### src/rtl/mc_pkg.sv
// rtl/mc_pkg.sv - shared state, opcode, ALU-op and immediate-select encodings for multicycle_control
package mc_pkg;

   typedef enum logic [3:0] {
      ST_FETCH    = 4'd0,
      ST_DECODE   = 4'd1,
      ST_MEM_ADDR = 4'd2,
      ST_MEM_RD   = 4'd3,
      ST_MEM_WB   = 4'd4,
      ST_MEM_WR   = 4'd5,
      ST_R_EXEC   = 4'd6,
      ST_R_WB     = 4'd7,
      ST_BRANCH   = 4'd8
   } mc_state_e;

   localparam logic [6:0] OPC_LOAD   = 7'b0000011;
   localparam logic [6:0] OPC_STORE  = 7'b0100011;
   localparam logic [6:0] OPC_BRANCH = 7'b1100011;
   localparam logic [6:0] OPC_RTYPE  = 7'b0110011;

   typedef enum logic [1:0] {
      ALU_ADD   = 2'b00,
      ALU_SUB   = 2'b01,
      ALU_FUNCT = 2'b10
   } alu_op_e;

   // Also consumed by the immediate generator, so keep the encoding stable.
   typedef enum logic [1:0] {
      IMM_I  = 2'b00,
      IMM_S  = 2'b01,
      IMM_SB = 2'b10
   } imm_sel_e;

   localparam logic [1:0] SRCB_RS2     = 2'b00;
   localparam logic [1:0] SRCB_FOUR    = 2'b01;
   localparam logic [1:0] SRCB_IMM     = 2'b10;
   localparam logic [1:0] SRCB_IMM_ALT = 2'b11;

   function automatic logic [6:0] opcode_of(input logic [31:0] ir);
      return ir[6:0];
   endfunction

endpackage

### src/rtl/multicycle_control_if.sv
// rtl/multicycle_control_if.sv - IR/flag inputs and datapath control strobes of multicycle_control
interface multicycle_control_if;
   logic [31:0] instruction;
   logic        zero;
   logic        mem_ready;
   logic        pc_write;
   logic        pc_write_cond;
   logic        ir_write;
   logic        mem_read;
   logic        mem_write;
   logic        i_or_d;
   logic        reg_write;
   logic        mem_to_reg;
   logic        alu_src_a;
   logic [1:0]  alu_src_b;
   logic [1:0]  alu_op;
   logic        pc_source;
   logic [1:0]  imm_sel;
   logic        illegal;

   modport master (
      input  instruction, zero, mem_ready,
      output pc_write, pc_write_cond, ir_write, mem_read, mem_write, i_or_d,
             reg_write, mem_to_reg, alu_src_a, alu_src_b, alu_op, pc_source,
             imm_sel, illegal
   );

   modport slave (
      output instruction, zero, mem_ready,
      input  pc_write, pc_write_cond, ir_write, mem_read, mem_write, i_or_d,
             reg_write, mem_to_reg, alu_src_a, alu_src_b, alu_op, pc_source,
             imm_sel, illegal
   );
endinterface

### src/rtl/mc_perf_counters.sv
// rtl/mc_perf_counters.sv - cycle and retired-instruction counters, built only with MC_PERF_COUNT_EN
`ifdef MC_PERF_COUNT_EN
module mc_perf_counters #(
   parameter int CNT_W = 32
) (
   input  logic             clock,
   input  logic             reset,
   input  logic             retire_i,
   output logic [CNT_W-1:0] cycle_count_o,
   output logic [CNT_W-1:0] retire_count_o
);
   logic [CNT_W-1:0] cycle_q;
   logic [CNT_W-1:0] retire_q;

   // Free-running cycle count plus retire count; both wrap naturally.
   always_ff @(posedge clock) begin
      if (reset) begin
         cycle_q  <= '0;
         retire_q <= '0;
      end else begin
         cycle_q <= cycle_q + 1'b1;
         if (retire_i) begin
            retire_q <= retire_q + 1'b1;
         end
      end
   end

   assign cycle_count_o  = cycle_q;
   assign retire_count_o = retire_q;
endmodule
`endif

### src/rtl/multicycle_control.sv
// rtl/multicycle_control.sv - multi-cycle control FSM for ld/sd/beq/R-type; MC_PERF_COUNT_EN adds counters
module multicycle_control
   import mc_pkg::*;
#(
   parameter int         CNT_W     = 32,
   parameter logic [6:0] OP_LOAD   = OPC_LOAD,
   parameter logic [6:0] OP_STORE  = OPC_STORE,
   parameter logic [6:0] OP_BRANCH = OPC_BRANCH,
   parameter logic [6:0] OP_RTYPE  = OPC_RTYPE
) (
   input  logic             clock,
   input  logic             reset,
   multicycle_control_if.master bus
`ifdef MC_PERF_COUNT_EN
   ,
   output logic [CNT_W-1:0] cycle_count,
   output logic [CNT_W-1:0] retire_count
`endif
);
   mc_state_e  state_q, state_d;
   logic       illegal_q, illegal_d;
   logic [6:0] opcode;

   logic       pc_write, pc_write_cond, ir_write, mem_read, mem_write, i_or_d;
   logic       reg_write, mem_to_reg, alu_src_a, pc_source;
   logic [1:0] alu_src_b;
   alu_op_e    alu_op;
   imm_sel_e   imm_sel;

   // Only the opcode steers sequencing; funct fields and zero belong to the datapath.
   logic unused_inputs;
   assign unused_inputs = ^{bus.instruction[31:7], bus.zero};

   assign opcode = opcode_of(bus.instruction);

   // State and the one-cycle illegal-opcode flag.
   always_ff @(posedge clock) begin
      if (reset) begin
         state_q   <= ST_FETCH;
         illegal_q <= 1'b0;
      end else begin
         state_q   <= state_d;
         illegal_q <= illegal_d;
      end
   end

   // Next state and control strobes decoded from the current state.
   always_comb begin
      state_d       = state_q;
      illegal_d     = 1'b0;
      pc_write      = 1'b0;
      pc_write_cond = 1'b0;
      ir_write      = 1'b0;
      mem_read      = 1'b0;
      mem_write     = 1'b0;
      i_or_d        = 1'b0;
      reg_write     = 1'b0;
      mem_to_reg    = 1'b0;
      alu_src_a     = 1'b0;
      alu_src_b     = SRCB_RS2;
      alu_op        = ALU_ADD;
      pc_source     = 1'b0;
      imm_sel       = IMM_I;
      if (reset) begin
         // Present FETCH values but suppress every write strobe while in reset.
         mem_read  = 1'b1;
         alu_src_b = SRCB_FOUR;
      end else begin
         unique case (state_q)
            ST_FETCH: begin
               mem_read  = 1'b1;
               alu_src_b = SRCB_FOUR;
               if (bus.mem_ready) begin
                  ir_write = 1'b1;
                  pc_write = 1'b1;
                  state_d  = ST_DECODE;
               end
            end
            ST_DECODE: begin
               // Precompute the branch target into ALUOut while decoding.
               alu_src_b = SRCB_IMM_ALT;
               imm_sel   = IMM_SB;
               if (opcode == OP_LOAD || opcode == OP_STORE) begin
                  state_d = ST_MEM_ADDR;
               end else if (opcode == OP_RTYPE) begin
                  state_d = ST_R_EXEC;
               end else if (opcode == OP_BRANCH) begin
                  state_d = ST_BRANCH;
               end else begin
                  state_d   = ST_FETCH;
                  illegal_d = 1'b1;
               end
            end
            ST_MEM_ADDR: begin
               alu_src_a = 1'b1;
               alu_src_b = SRCB_IMM;
               if (opcode == OP_STORE) begin
                  imm_sel = IMM_S;
                  state_d = ST_MEM_WR;
               end else begin
                  imm_sel = IMM_I;
                  state_d = ST_MEM_RD;
               end
            end
            ST_MEM_RD: begin
               mem_read = 1'b1;
               i_or_d   = 1'b1;
               if (bus.mem_ready) begin
                  state_d = ST_MEM_WB;
               end
            end
            ST_MEM_WB: begin
               reg_write  = 1'b1;
               mem_to_reg = 1'b1;
               state_d    = ST_FETCH;
            end
            ST_MEM_WR: begin
               mem_write = 1'b1;
               i_or_d    = 1'b1;
               if (bus.mem_ready) begin
                  state_d = ST_FETCH;
               end
            end
            ST_R_EXEC: begin
               alu_src_a = 1'b1;
               alu_src_b = SRCB_RS2;
               alu_op    = ALU_FUNCT;
               state_d   = ST_R_WB;
            end
            ST_R_WB: begin
               reg_write = 1'b1;
               state_d   = ST_FETCH;
            end
            ST_BRANCH: begin
               alu_src_a     = 1'b1;
               alu_src_b     = SRCB_RS2;
               alu_op        = ALU_SUB;
               pc_write_cond = 1'b1;
               pc_source     = 1'b1;
               state_d       = ST_FETCH;
            end
            default: begin
               state_d = ST_FETCH;
            end
         endcase
      end
   end

   assign bus.pc_write      = pc_write;
   assign bus.pc_write_cond = pc_write_cond;
   assign bus.ir_write      = ir_write;
   assign bus.mem_read      = mem_read;
   assign bus.mem_write     = mem_write;
   assign bus.i_or_d        = i_or_d;
   assign bus.reg_write     = reg_write;
   assign bus.mem_to_reg    = mem_to_reg;
   assign bus.alu_src_a     = alu_src_a;
   assign bus.alu_src_b     = alu_src_b;
   assign bus.alu_op        = alu_op;
   assign bus.pc_source     = pc_source;
   assign bus.imm_sel       = imm_sel;
   assign bus.illegal       = illegal_q & ~reset;

`ifdef MC_PERF_COUNT_EN
   // An instruction retires on the edge that returns a completing state to FETCH.
   logic retire;
   assign retire = !reset && (state_d == ST_FETCH) &&
                   (state_q == ST_MEM_WB || state_q == ST_MEM_WR ||
                    state_q == ST_R_WB   || state_q == ST_BRANCH);

   mc_perf_counters #(.CNT_W(CNT_W)) u_perf (
      .clock          (clock),
      .reset          (reset),
      .retire_i       (retire),
      .cycle_count_o  (cycle_count),
      .retire_count_o (retire_count)
   );
`else
   localparam int unused_cnt_w = CNT_W;
`endif
endmodule

### src/flat_wrapper.sv
// flat-port wrapper written by rule: the top's interface ports become plain ports
module multicycle_control_flat import mc_pkg::*;
#(
   parameter int         CNT_W     = 32,
   parameter logic [6:0] OP_LOAD   = OPC_LOAD,
   parameter logic [6:0] OP_STORE  = OPC_STORE,
   parameter logic [6:0] OP_BRANCH = OPC_BRANCH,
   parameter logic [6:0] OP_RTYPE  = OPC_RTYPE
)
  (clock, reset, bus_instruction, bus_zero, bus_mem_ready, bus_pc_write, bus_pc_write_cond, bus_ir_write, bus_mem_read, bus_mem_write, bus_i_or_d, bus_reg_write, bus_mem_to_reg, bus_alu_src_a, bus_alu_src_b, bus_alu_op, bus_pc_source, bus_imm_sel, bus_illegal);
  multicycle_control_if bus_i ();
  input  logic clock;
  input  logic reset;
  input wire logic [$bits(bus_i.instruction)-1:0] bus_instruction;
  input wire logic [$bits(bus_i.zero)-1:0] bus_zero;
  input wire logic [$bits(bus_i.mem_ready)-1:0] bus_mem_ready;
  output wire logic [$bits(bus_i.pc_write)-1:0] bus_pc_write;
  output wire logic [$bits(bus_i.pc_write_cond)-1:0] bus_pc_write_cond;
  output wire logic [$bits(bus_i.ir_write)-1:0] bus_ir_write;
  output wire logic [$bits(bus_i.mem_read)-1:0] bus_mem_read;
  output wire logic [$bits(bus_i.mem_write)-1:0] bus_mem_write;
  output wire logic [$bits(bus_i.i_or_d)-1:0] bus_i_or_d;
  output wire logic [$bits(bus_i.reg_write)-1:0] bus_reg_write;
  output wire logic [$bits(bus_i.mem_to_reg)-1:0] bus_mem_to_reg;
  output wire logic [$bits(bus_i.alu_src_a)-1:0] bus_alu_src_a;
  output wire logic [$bits(bus_i.alu_src_b)-1:0] bus_alu_src_b;
  output wire logic [$bits(bus_i.alu_op)-1:0] bus_alu_op;
  output wire logic [$bits(bus_i.pc_source)-1:0] bus_pc_source;
  output wire logic [$bits(bus_i.imm_sel)-1:0] bus_imm_sel;
  output wire logic [$bits(bus_i.illegal)-1:0] bus_illegal;
  assign bus_i.instruction = bus_instruction;
  assign bus_i.zero = bus_zero;
  assign bus_i.mem_ready = bus_mem_ready;
  assign bus_pc_write = bus_i.pc_write;
  assign bus_pc_write_cond = bus_i.pc_write_cond;
  assign bus_ir_write = bus_i.ir_write;
  assign bus_mem_read = bus_i.mem_read;
  assign bus_mem_write = bus_i.mem_write;
  assign bus_i_or_d = bus_i.i_or_d;
  assign bus_reg_write = bus_i.reg_write;
  assign bus_mem_to_reg = bus_i.mem_to_reg;
  assign bus_alu_src_a = bus_i.alu_src_a;
  assign bus_alu_src_b = bus_i.alu_src_b;
  assign bus_alu_op = bus_i.alu_op;
  assign bus_pc_source = bus_i.pc_source;
  assign bus_imm_sel = bus_i.imm_sel;
  assign bus_illegal = bus_i.illegal;
  multicycle_control #(.CNT_W(CNT_W), .OP_LOAD(OP_LOAD), .OP_STORE(OP_STORE), .OP_BRANCH(OP_BRANCH), .OP_RTYPE(OP_RTYPE)) u_core (.clock(clock), .reset(reset), .bus(bus_i));
endmodule
### config.mk
export PLATFORM = asap7
export DESIGN_NAME = multicycle_control_flat
export DESIGN_NICKNAME = d
export VERILOG_FILES = /design/src/rtl/mc_pkg.sv /design/src/rtl/multicycle_control_if.sv /design/src/rtl/mc_perf_counters.sv /design/src/rtl/multicycle_control.sv /design/src/flat_wrapper.sv
export SDC_FILE = /design/constraint.sdc
export NUM_CORES = 1
export LEC_CHECK = 0
export ABC_AREA = 1
export BUFFER_PORTS_ARGS = -buffer_cell BUFx2_ASAP7_75t_R
export CAP_MARGIN = 20
export CORE_UTILIZATION = 42
export CORNER = TC
export CTS_CLUSTER_SIZE = 28
export DETAILED_ROUTE_END_ITERATION = 16
export PLACE_DENSITY = 0.83
export SYNTH_ARGS = -nofsm -noshare
export SYNTH_HDL_FRONTEND = slang
export SYNTH_SLANG_ARGS = --single-unit
### constraint.sdc
# times in ps, capacitances in fF
create_clock -name clock -period 223 [get_ports clock]
set_input_delay 33.45 -clock clock [delete_from_list [all_inputs] [get_ports clock]]
set_output_delay 33.45 -clock clock [all_outputs]
set_load 5 [all_outputs]
==> results of run 1 <==
worst paths after layout:
kind,end,slack [ps],depth (start not counted)
hold reg to reg,u_core.state_q[0],104,4
hold / removal,u_core.state_q[1],51,5
setup / recovery,bus_alu_src_a,-37,7
setup reg to reg,u_core.state_q[0],-20,8
metal layers:
metal / vias up / GRT usage (%)
M1: 373 / -
M2: 444 / 12.1
M3: 48 / 19.8
M4: 14 / 2.04
M5: 0 / 2.89
M6: 0 / 0
M7: - / 0
state kept, by name (all words and copies together) (netlist names):
register	flops
u_core.illegal_q	1
u_core.state_q	4
cells by family after synthesis:
family,count (synthesis),synth area share [%]
buf+inv,21,16.2
flops,5,15.6
compound gates,15,17.4
simple gates,42,50.8
metrics by stage:
step                      hold WS, ps  instance area (sq um)
after floorplan                  53.7                   9.48
after global placement           83.7                   13.7
after detailed placement         87.7                   13.7
after CTS                        48.3                   16.6
after global routing             52.2                   16.9
final                            50.5                   16.9
Yosys cell counts, drive strengths merged:
cell and instances:
NOR3 4, NAND2 12, AND5 2, AND3 3, BUF 5, AO21 4, NAND3 1, OAI21 5
OR3 1, DFFHQN 5, NOR2 13, INV 16, AND4 1, AND2 4, OR2 1, AOI21 6
what timing repair did:
| action | 4_1_cts | 5_1_grt |
|---|---|---|
| resized for setup | 50 | 2 |
| setup buffers | 10 | 2 |
| pin swaps | 9 | 6 |
| setup endpoints to repair | 16 | 20 |
power by group:
| part | leakage [uW] | internal (uW) | switching, uW |
|---|---|---|---|
| combinational | 0.0192 | 114 | 118 |
| sequential | 0.00117 | 38.2 | 7.12 |
| clock | 0.000512 | 32.3 | 12.2 |
critical path, stage by stage (launching register included):
cell	delay, ps
DFFHQNx1	68
INVx2	19
NAND2x2	18
NOR2x1	18
AND2x4	25
NOR2x2	12
NAND2x2	9
BUFx6f	19
cell type report:
| class | instances | area [sq um] | area share (%) |
|---|---|---|---|
| multi-input combinational | 57 | 6.82 | 40.4 |
| timing repair buffer | 58 | 6.21 | 36.8 |
| sequential | 5 | 1.47 | 8.72 |
| tap | 34 | 0.991 | 5.87 |
| inverter | 16 | 0.962 | 5.70 |
| clock buffer | 4 | 0.423 | 2.50 |
==> qor.csv, run 1 <==
stage;metric;value;unit
detailed_routing;drt_iter0_drc;10;
detailed_routing;totalWireLength;245;um
synthesis;synthCells;83;
synthesis;yosysUniqueCellTypes;25;
run_status;status;finished with violations;
hold_path;hold_class;primary input to register;
synthesis;yosysTopAreaCell;DFFHQNx1;
die;die_area;45.2;sq um
final_layout;fillCellCount;104;
placed_design;gp_congestion;0.474;
timing;setup-tns-final;-535;ps
global_routing;grtUsageTotal;7.74;%
die;num_rows;17;
final_layout;area_growth;80.4;%
synthesis;yosysWarningCount;1;
power_and_ir_drop;p_leak;0.0209;uW
critical_path;critical_path.endpoint_type;output pin;
timing;fin_crit;260;ps
clocking;clk_path_buf_depth;2;
clocking;clock_latency;37;ps
die;io_pins;53;
global_routing;first_global_vias;989;
critical_path;crit_required;190;ps
timing;hold_viol;0;
synthesis;avgSynthCellArea;0.113;sq um
power_and_ir_drop;p_total;322;uW
critical_path;crit_start;u_core.state_q[2];
clocking;h-tree-depth;1;
detailed_routing;vias;879;
detailed_routing;dr_wl_m4;17;um
timing;finalSetupViolations;20;
hold_path;hold_start;bus_mem_ready;
critical_path;worstPathArrival;226;ps
synthesis;synth_area_leaders;DFFHQNx1 16%, NOR2x1 11%, NAND2x2 7.8%, AOI21x1 7.5%, NOR3x1 6.9%;
die;die_y;6.72;um
synthesis;synth_nets;119;
synthesis;synth_seq_area_share;15.6;%
timing;timing.final.crit_share;117;%
final_layout;final_cell_mix;28 x BUFx3, 19 x BUFx6f, 13 x BUFx2;
detailed_routing;routed.top_layer;M5;
detailed_routing;vias_per_cell;5.05;
clocking;cts-root-buf;BUFx2;
detailed_routing;m3_length;143;um
timing;max_slew_margin;80.7;%
final_layout;final_core_util;79.2;%
run_status;violations;negative setup slack;
placed_design;hpwl;180;um
die;die_w;6.72;um
timing;rsz0062_at_grt;true;
timing;layout_setup_ws;-36.9;ps
placed_design;numPortBuffers;26;
global_routing;grt_overflow;0;
global_routing;grt_first_pass_wirelength;426;um
clocking;cts_hold_buf;0;
timing;skew;2.48;ps
clocking;numClockSinks;5;
final_layout;drive_gt1_share;62.9;%
critical_path;timing.rr.start;u_core.state_q[2];
detailed_routing;drc;0;
critical_path;path_max_fanout;3;
clocking;cts.clk_slew.worst_paths;14;ps
detailed_routing;wl_per_cell;1.41;um
timing;fmax;3850;MHz
detailed_routing;first_pass_iters;2;
clocking;cts_tree;built;
synthesis;netlist.area_leader.share;15.6;%
placed_design;dp_cells;158;
final_layout;final_common_cell;BUFx3;
final_layout;nets;177;
power_and_ir_drop;p_per_area;19100;nW/um^2
job;maxCapViolCount;0;
die;fp.coreArea;21.3;sq um
power_and_ir_drop;ir_worst_vdd;8.34;mV
timing;worstMarginPinSlew;61.7;ps
synthesis;netlist_area;9.36;sq um
synthesis;ys_ff_latch;5;
global_routing;grt_max_degree;7;
critical_path;startpoint_type;register;
detailed_routing;wl_m2;74;um
clocking;numCtsBuffers;3;
final_layout;instances_no_fill;174;
placed_design;place_ws;-14.2;ps
critical_path;crit_type;register to output pin;
timing;report.final.slew_viol_count;0;
final_layout;diodes;0;
die;initial_core_util;43.9;%
detailed_routing;ant_nets;0;
(Power assumes the default switching activity.)
==> inputs of run 2 (changes only) <==
- PLACE_DENSITY: 0.83 -> 0.79
==> qor.csv, run 2 (synthesis results as in run 1) <==
stage;metric;value;unit;change
clocking;h-tree-depth;1;;unchanged
power_and_ir_drop;p_per_area;18600;nW/um^2;was 19100 nW/um^2
die;num_rows;17;;unchanged
timing;skew;1.41;ps;was 2.48 ps
die;io_pins;53;;unchanged
critical_path;critical_path_depth;5;;was 7
run_status;violations;negative setup slack;;unchanged
global_routing;m3_usage;14.7;%;was 19.8%
power_and_ir_drop;p_total;296;uW;was 322 uW
clocking;cts.clk_slew.worst_paths;12;ps;was 14 ps
final_layout;final_cell_mix;22 x BUFx3, 17 x BUFx6f, 14 x BUFx2;;was 28 x BUFx3, 19 x BUFx6f, 13 x BUFx2
detailed_routing;drt_iter0_drc;8;;was 10
clocking;cts_tree;built;;unchanged
placed_design;gp_congestion;0.458;;was 0.474
detailed_routing;vias;841;;was 879
final_layout;max_flop_register;u_core.state_q;;unchanged
critical_path;crit_family;simple AND/OR/NAND/NOR gates;;unchanged
clocking;numClockSinks;5;;unchanged
hold_path;hold_start;bus_mem_ready;;unchanged
final_layout;area_growth;69.9;%;was 80.4%
critical_path;worstPathCellList;NAND2x2, NOR2x2, BUFx3, AND4x2, BUFx6f;;was INVx2, NAND2x2, NOR2x1, AND2x4, NOR2x2, NAND2x2, BUFx6f
final_layout;instances_no_fill;166;;was 174
critical_path;r2r-end;u_core.state_q[0];;unchanged
detailed_routing;drc;0;;unchanged
hold_path;hold_class;primary input to register;;unchanged
critical_path;crit_required;190;ps;about the same
critical_path;worstPathArrival;229;ps;was 226 ps
final_layout;nets;169;;was 177
final_layout;diodes;0;;unchanged
critical_path;timing.rr.start;u_core.state_q[0];;was u_core.state_q[2]
power_and_ir_drop;p_leak;0.0189;uW;was 0.0209 uW
timing;fin_crit;262;ps;was 260 ps
placed_design;numPortBuffers;26;;unchanged
clocking;cts-root-buf;BUFx2;;unchanged
timing;max_slew_margin;81.4;%;was 80.7%
critical_path;path_max_fanout;3;;unchanged
critical_path;startpoint_type;register;;unchanged
die;die_w;6.72;um;unchanged
global_routing;first_global_vias;875;;was 989
clocking;clock_latency;36;ps;was 37 ps
final_layout;fillCellCount;106;;was 104
final_layout;top_regs;u_core.state_q x4, u_core.illegal_q x1;;unchanged
timing;rsz0062_at_grt;true;;unchanged
timing;worstMarginPinSlew;59.4;ps;was 61.7 ps
critical_path;r2r_slack;-11;ps;was -20 ps
run_status;status;finished with violations;;unchanged
global_routing;use_m2;10.9;%;was 12.1%
detailed_routing;wl_per_cell;1.28;um;was 1.41 um
final_layout;drive_gt1_share;61.4;%;was 62.9%
die;die_area;45.2;sq um;unchanged
timing;report.final.slew_viol_count;0;;unchanged
global_routing;grt.busiest_layer;M3;;unchanged
clocking;numCtsBuffers;3;;unchanged
detailed_routing;first_pass_iters;2;;unchanged
critical_path;crit_type;register to output pin;;unchanged
global_routing;grt_max_degree;7;;unchanged
timing;hold_viol;0;;unchanged
critical_path;crit_start;u_core.state_q[3];;was u_core.state_q[2]
clocking;clk_path_buf_depth;2;;unchanged
die;initial_core_util;43.9;%;unchanged
timing;fmax;3810;MHz;was 3850 MHz
placed_design;dp_cells;156;;was 158
power_and_ir_drop;ir_worst_vdd;7.53;mV;was 8.34 mV
detailed_routing;ant_nets;0;;unchanged
global_routing;grtUsageTotal;6.60;%;was 7.74%
placed_design;hpwl;162;um;was 180 um
global_routing;grt_use_m4;2.04;%;unchanged
global_routing;grt_overflow;0;;unchanged
critical_path;cp.buffers_inverters;2;;unchanged
critical_path;crit_end;bus_pc_write;;was bus_alu_src_a
timing;layout_setup_ws;-39.3;ps;was -36.9 ps
timing;timing.final.crit_share;118;%;was 117%
timing;finalSetupViolations;20;;unchanged
critical_path;critical_path.endpoint_type;output pin;;unchanged
detailed_routing;totalWireLength;212;um;was 245 um
global_routing;grt_first_pass_wirelength;361;um;was 426 um
final_layout;final_common_cell;BUFx3;;unchanged
final_layout;largest_reg_flops;4;;unchanged
critical_path;slowest_delay;72;ps;was 68 ps
critical_path;r2r_cells;8;;unchanged
detailed_routing;vias_per_cell;5.07;;was 5.05
die;die_y;6.72;um;unchanged
job;maxCapViolCount;0;;unchanged
critical_path;crit_path_top_delay_cell;DFFHQNx1;;unchanged
die;fp.coreArea;21.3;sq um;unchanged
[run 2: cell count changes in the layout (fill, tap and decap cells not counted), sizes merged]
cell	change
BUF	-8
[run 2: through the flow]
stage          utilization (%)  hold WS (ps)  setup WS [ps]  area [sq um]  setup TNS (ps)
3_5_place_dp              63.6          79.1          -5.74          13.6           -26.3
2_1_floorplan                -          53.7          -1.33          9.48           -1.77
4_1_cts                   74.1          47.6          -38.8          15.8            -467
5_1_grt                   74.6          53.5          -46.8          15.9            -611
3_3_place_gp              63.6          78.2          -3.35          13.6           -11.2
6_report                  74.6          49.6          -39.3          15.9            -479
[run 2: worst min-delay path by stage]
stage	end	slack, ps	cells after the start
after global routing	u_core.state_q[3]	53	4
after global placement	u_core.state_q[0]	78	3
after floorplan	u_core.state_q[2]	54	3
final	u_core.state_q[0]	50	5
after CTS	u_core.state_q[0]	48	5
after detailed placement	u_core.state_q[0]	79	3
[run 2: worst reg2reg max path, stage delays in order (launching register included)]
cell and delay (ps):
DFFHQNx2 71, INVx4 21, BUFx6f 22, NAND2x2 9
AOI21x1 14, BUFx3 20, OAI21x1 23, AND2x4 31
AOI21x1 11
[run 2: where the power goes]
group / switching, uW / internal [uW] / total [uW] / leakage [uW]
logic: 115 / 107 / 222 / 0.0174
clock network: 11.2 / 17.9 / 29.1 / 0.000273
registers: 6.90 / 38.3 / 45.2 / 0.00117
[run 2: layout make-up]
| class | instances | area [sq um] | area share [%] |
|---|---|---|---|
| timing repair buffer | 50 | 5.39 | 33.9 |
| inverter | 16 | 0.977 | 6.14 |
| multi-input combinational | 57 | 6.78 | 42.6 |
| clock buffer | 4 | 0.292 | 1.83 |
| tap | 34 | 0.991 | 6.23 |
| sequential | 5 | 1.47 | 9.26 |
[run 2: metal layers]
metal | routed length (um) | vias up
M7 | 0 | -
M6 | 0 | 0
M5 | 12 | 0
M4 | 19 | 13
M3 | 114 | 45
M2 | 66 | 427
M1 | - | 356
[run 2: what timing repair did]
| action | CTS | global route |
|---|---|---|
| setup buffers | 6 | 1 |
| gates resized for setup | 50 | 2 |
| endpoints found under the setup margin | 16 | 20 |
| hold buffers | 0 | 0 |
| pin swaps | 13 | 8 |
==> inputs of run 3 (changes only) <==
- clock period: 223 -> 255 ps (I/O delays scaled with it)
==> qor.csv, run 3 (synthesis results as in run 1) <==
stage;metric;value;unit;change
run_status;status;finished with violations;;unchanged
run_status;violations;negative setup slack;;unchanged
final_layout;drive_gt1_share;53.6;%;was 61.4%
power_and_ir_drop;p_per_area;17000;nW/um^2;was 18600 nW/um^2
timing;hold_viol;0;;unchanged
global_routing;grt_overflow;0;;unchanged
critical_path;startpoint_type;register;;unchanged
clocking;cts-root-buf;BUFx2;;unchanged
detailed_routing;ant_nets;0;;unchanged
timing;timing.final.crit_share;108;%;
global_routing;grt_use_m4;2.33;%;was 2.04%
global_routing;grt_max_degree;9;;was 7
die;initial_core_util;43.9;%;unchanged
placed_design;dp_cells;143;;was 156
final_layout;fillCellCount;110;;was 106
critical_path;path_max_fanout;3;;unchanged
die;num_rows;17;;unchanged
timing;worstMarginPinSlew;60.7;ps;was 59.4 ps
timing;report.final.slew_viol_count;0;;unchanged
die;io_pins;53;;unchanged
clocking;cts.clk_slew.worst_paths;14;ps;was 12 ps
power_and_ir_drop;p_leak;0.0159;uW;was 0.0189 uW
final_layout;final_cell_mix;23 x BUFx3, 13 x BUFx2, 10 x INVx1, 10 x NOR2x1, 10 x BUFx6f;;was 22 x BUFx3, 17 x BUFx6f, 14 x BUFx2
power_and_ir_drop;pwr-share-comb;68.4;%;was 74.9%
die;fp.coreArea;21.3;sq um;unchanged
critical_path;worstPathArrival;236;ps;was 229 ps
timing;setup-tns-final;-66.1;ps;was -479 ps
timing;fin_hold_ws;39.9;ps;was 49.6 ps
detailed_routing;vias;792;;was 841
clocking;cts_hold_buf;0;;unchanged
detailed_routing;totalWireLength;192;um;was 212 um
final_layout;final_common_cell;BUFx3;;unchanged
clocking;clock_latency;37;ps;was 36 ps
timing;finalSetupViolations;6;;was 20
global_routing;grtUsageTotal;5.81;%;was 6.60%
critical_path;critical_path.endpoint_type;output pin;;unchanged
final_layout;instances_no_fill;159;;was 166
detailed_routing;drc;0;;unchanged
power_and_ir_drop;p_int;137;uW;was 163 uW
timing;max_slew_margin;81.0;%;was 81.4%
clocking;numCtsBuffers;3;;unchanged
detailed_routing;first_pass_iters;2;;unchanged
detailed_routing;drt_iter0_drc;15;;was 8
detailed_routing;vias_per_cell;4.98;;was 5.07
timing;skew;1.76;ps;was 1.41 ps
critical_path;crit_required;217;ps;was 190 ps
critical_path;crit_type;register to output pin;;unchanged
final_layout;max_flop_register;u_core.state_q;;unchanged
final_layout;area_growth;55.3;%;was 69.9%
final_layout;final_core_util;68.2;%;was 74.6%
power_and_ir_drop;power.clock.fraction;15.8;%;was 9.8%
global_routing;grt.busiest_layer;M3;;unchanged
global_routing;first_global_vias;817;;was 875
global_routing;grt_first_pass_wirelength;323;um;was 361 um
clocking;clk_path_buf_depth;2;;unchanged
detailed_routing;wl_per_cell;1.21;um;was 1.28 um
die;die_y;6.72;um;unchanged
placed_design;hpwl;150;um;was 162 um
timing;rsz0062_at_grt;true;;unchanged
timing;fin_crit;274;ps;
timing;fmax;3650;MHz;
placed_design;gp_congestion;0.458;;about the same
final_layout;final-seq-area;1.46;sq um;was 1.47 sq um
final_layout;diodes;0;;unchanged
timing;layout_setup_ws;-19.3;ps;was -39.3 ps
power_and_ir_drop;p_total;247;uW;was 296 uW
global_routing;m3_usage;12.8;%;was 14.7%
power_and_ir_drop;p_seq_share;15.8;%;was 15.3%
hold_path;hold_class;primary input to register;;unchanged
power_and_ir_drop;ir_worst_vdd;6.97;mV;was 7.53 mV
clocking;h-tree-depth;1;;unchanged
final_layout;multiInputGateArea;6.50;sq um;was 6.78 sq um
power_and_ir_drop;p_sw;110;uW;was 133 uW
power_and_ir_drop;swShare;44.6;%;was 44.8%
final_layout;largest_reg_flops;4;;unchanged
die;die_w;6.72;um;unchanged
clocking;cts_tree;built;;unchanged
die;die_area;45.2;sq um;unchanged
final_layout;nets;162;;was 169
final_layout;top_regs;u_core.state_q x4, u_core.illegal_q x1;;unchanged
placed_design;numPortBuffers;26;;unchanged
clocking;numClockSinks;5;;unchanged
global_routing;use_m2;9.96;%;was 10.9%
job;maxCapViolCount;0;;unchanged
==> run 3: per-stage QoR <==
stage               cell area, sq um  worst slack (ps)
finish                          14.5             -19.3
detailed placement              12.1              14.7
global route                    14.5             -29.9
floorplan                       9.36              8.52
CTS                             14.0             -18.0
global placement                12.1              15.0
==> run 3: final timing paths <==
| path | slack [ps] | cells past startpoint | end | from |
|---|---|---|---|---|
| worst max-delay path | -19 | 6 | bus_i_or_d | u_core.state_q[2] |
| worst min-delay path | 40 | 4 | u_core.state_q[2] | bus_mem_ready |
| worst max register to register | 3 | 9 | u_core.state_q[1] | u_core.state_q[0] |
| worst min register to register | 89 | 4 | u_core.state_q[1] | u_core.state_q[1] |
==> run 3: worst max-delay path: stages (launching register included) <==
cell and delay, ps:
DFFHQNx1 68, INVx2 18, NAND2x2 20, NOR2x1 20, AND2x2 27, AO21x1 22
BUFx3 23
==> run 3: power by group through the flow <==
| stage | registers (uW) | clock network (uW) | logic, uW |
|---|---|---|---|
| 6_report | 39.1 | 39.0 | 169 |
| 5_1_grt | 39.4 | 41.0 | 175 |
| 4_1_cts | 39.1 | 39.1 | 162 |
| 3_5_place_dp | 40.2 | 0 | 129 |
| 3_3_place_gp | 40.1 | 0 | 127 |
| 2_1_floorplan | 41.0 | 0 | 105 |
==> run 3: layer usage <==
metal	routed length, um	vias up
M6	0	0
M3	98	46
M7	0	-
M4	21	15
M2	63	388
M1	-	343
M5	8	0
==> run 3: timing repair <==
| action | 4_1_cts | 5_1_grt |
|---|---|---|
| cloned | 0 | 0 |
| setup endpoints to repair | 11 | 16 |
| resized for setup | 20 | 15 |
| setup buffers | 10 | 2 |
| hold endpoints to repair | 0 | 0 |
| pin swaps | 6 | 5 |
==> run 3: layout make-up <==
| class | instances | share of cell area, % |
|---|---|---|
| clock buffers | 4 | 2.91 |
| inverters | 16 | 6.62 |
| multi-input cells | 57 | 44.7 |
| flip-flops and latches | 5 | 10.0 |
| well taps | 34 | 6.82 |
| repair buffers | 43 | 28.9 |
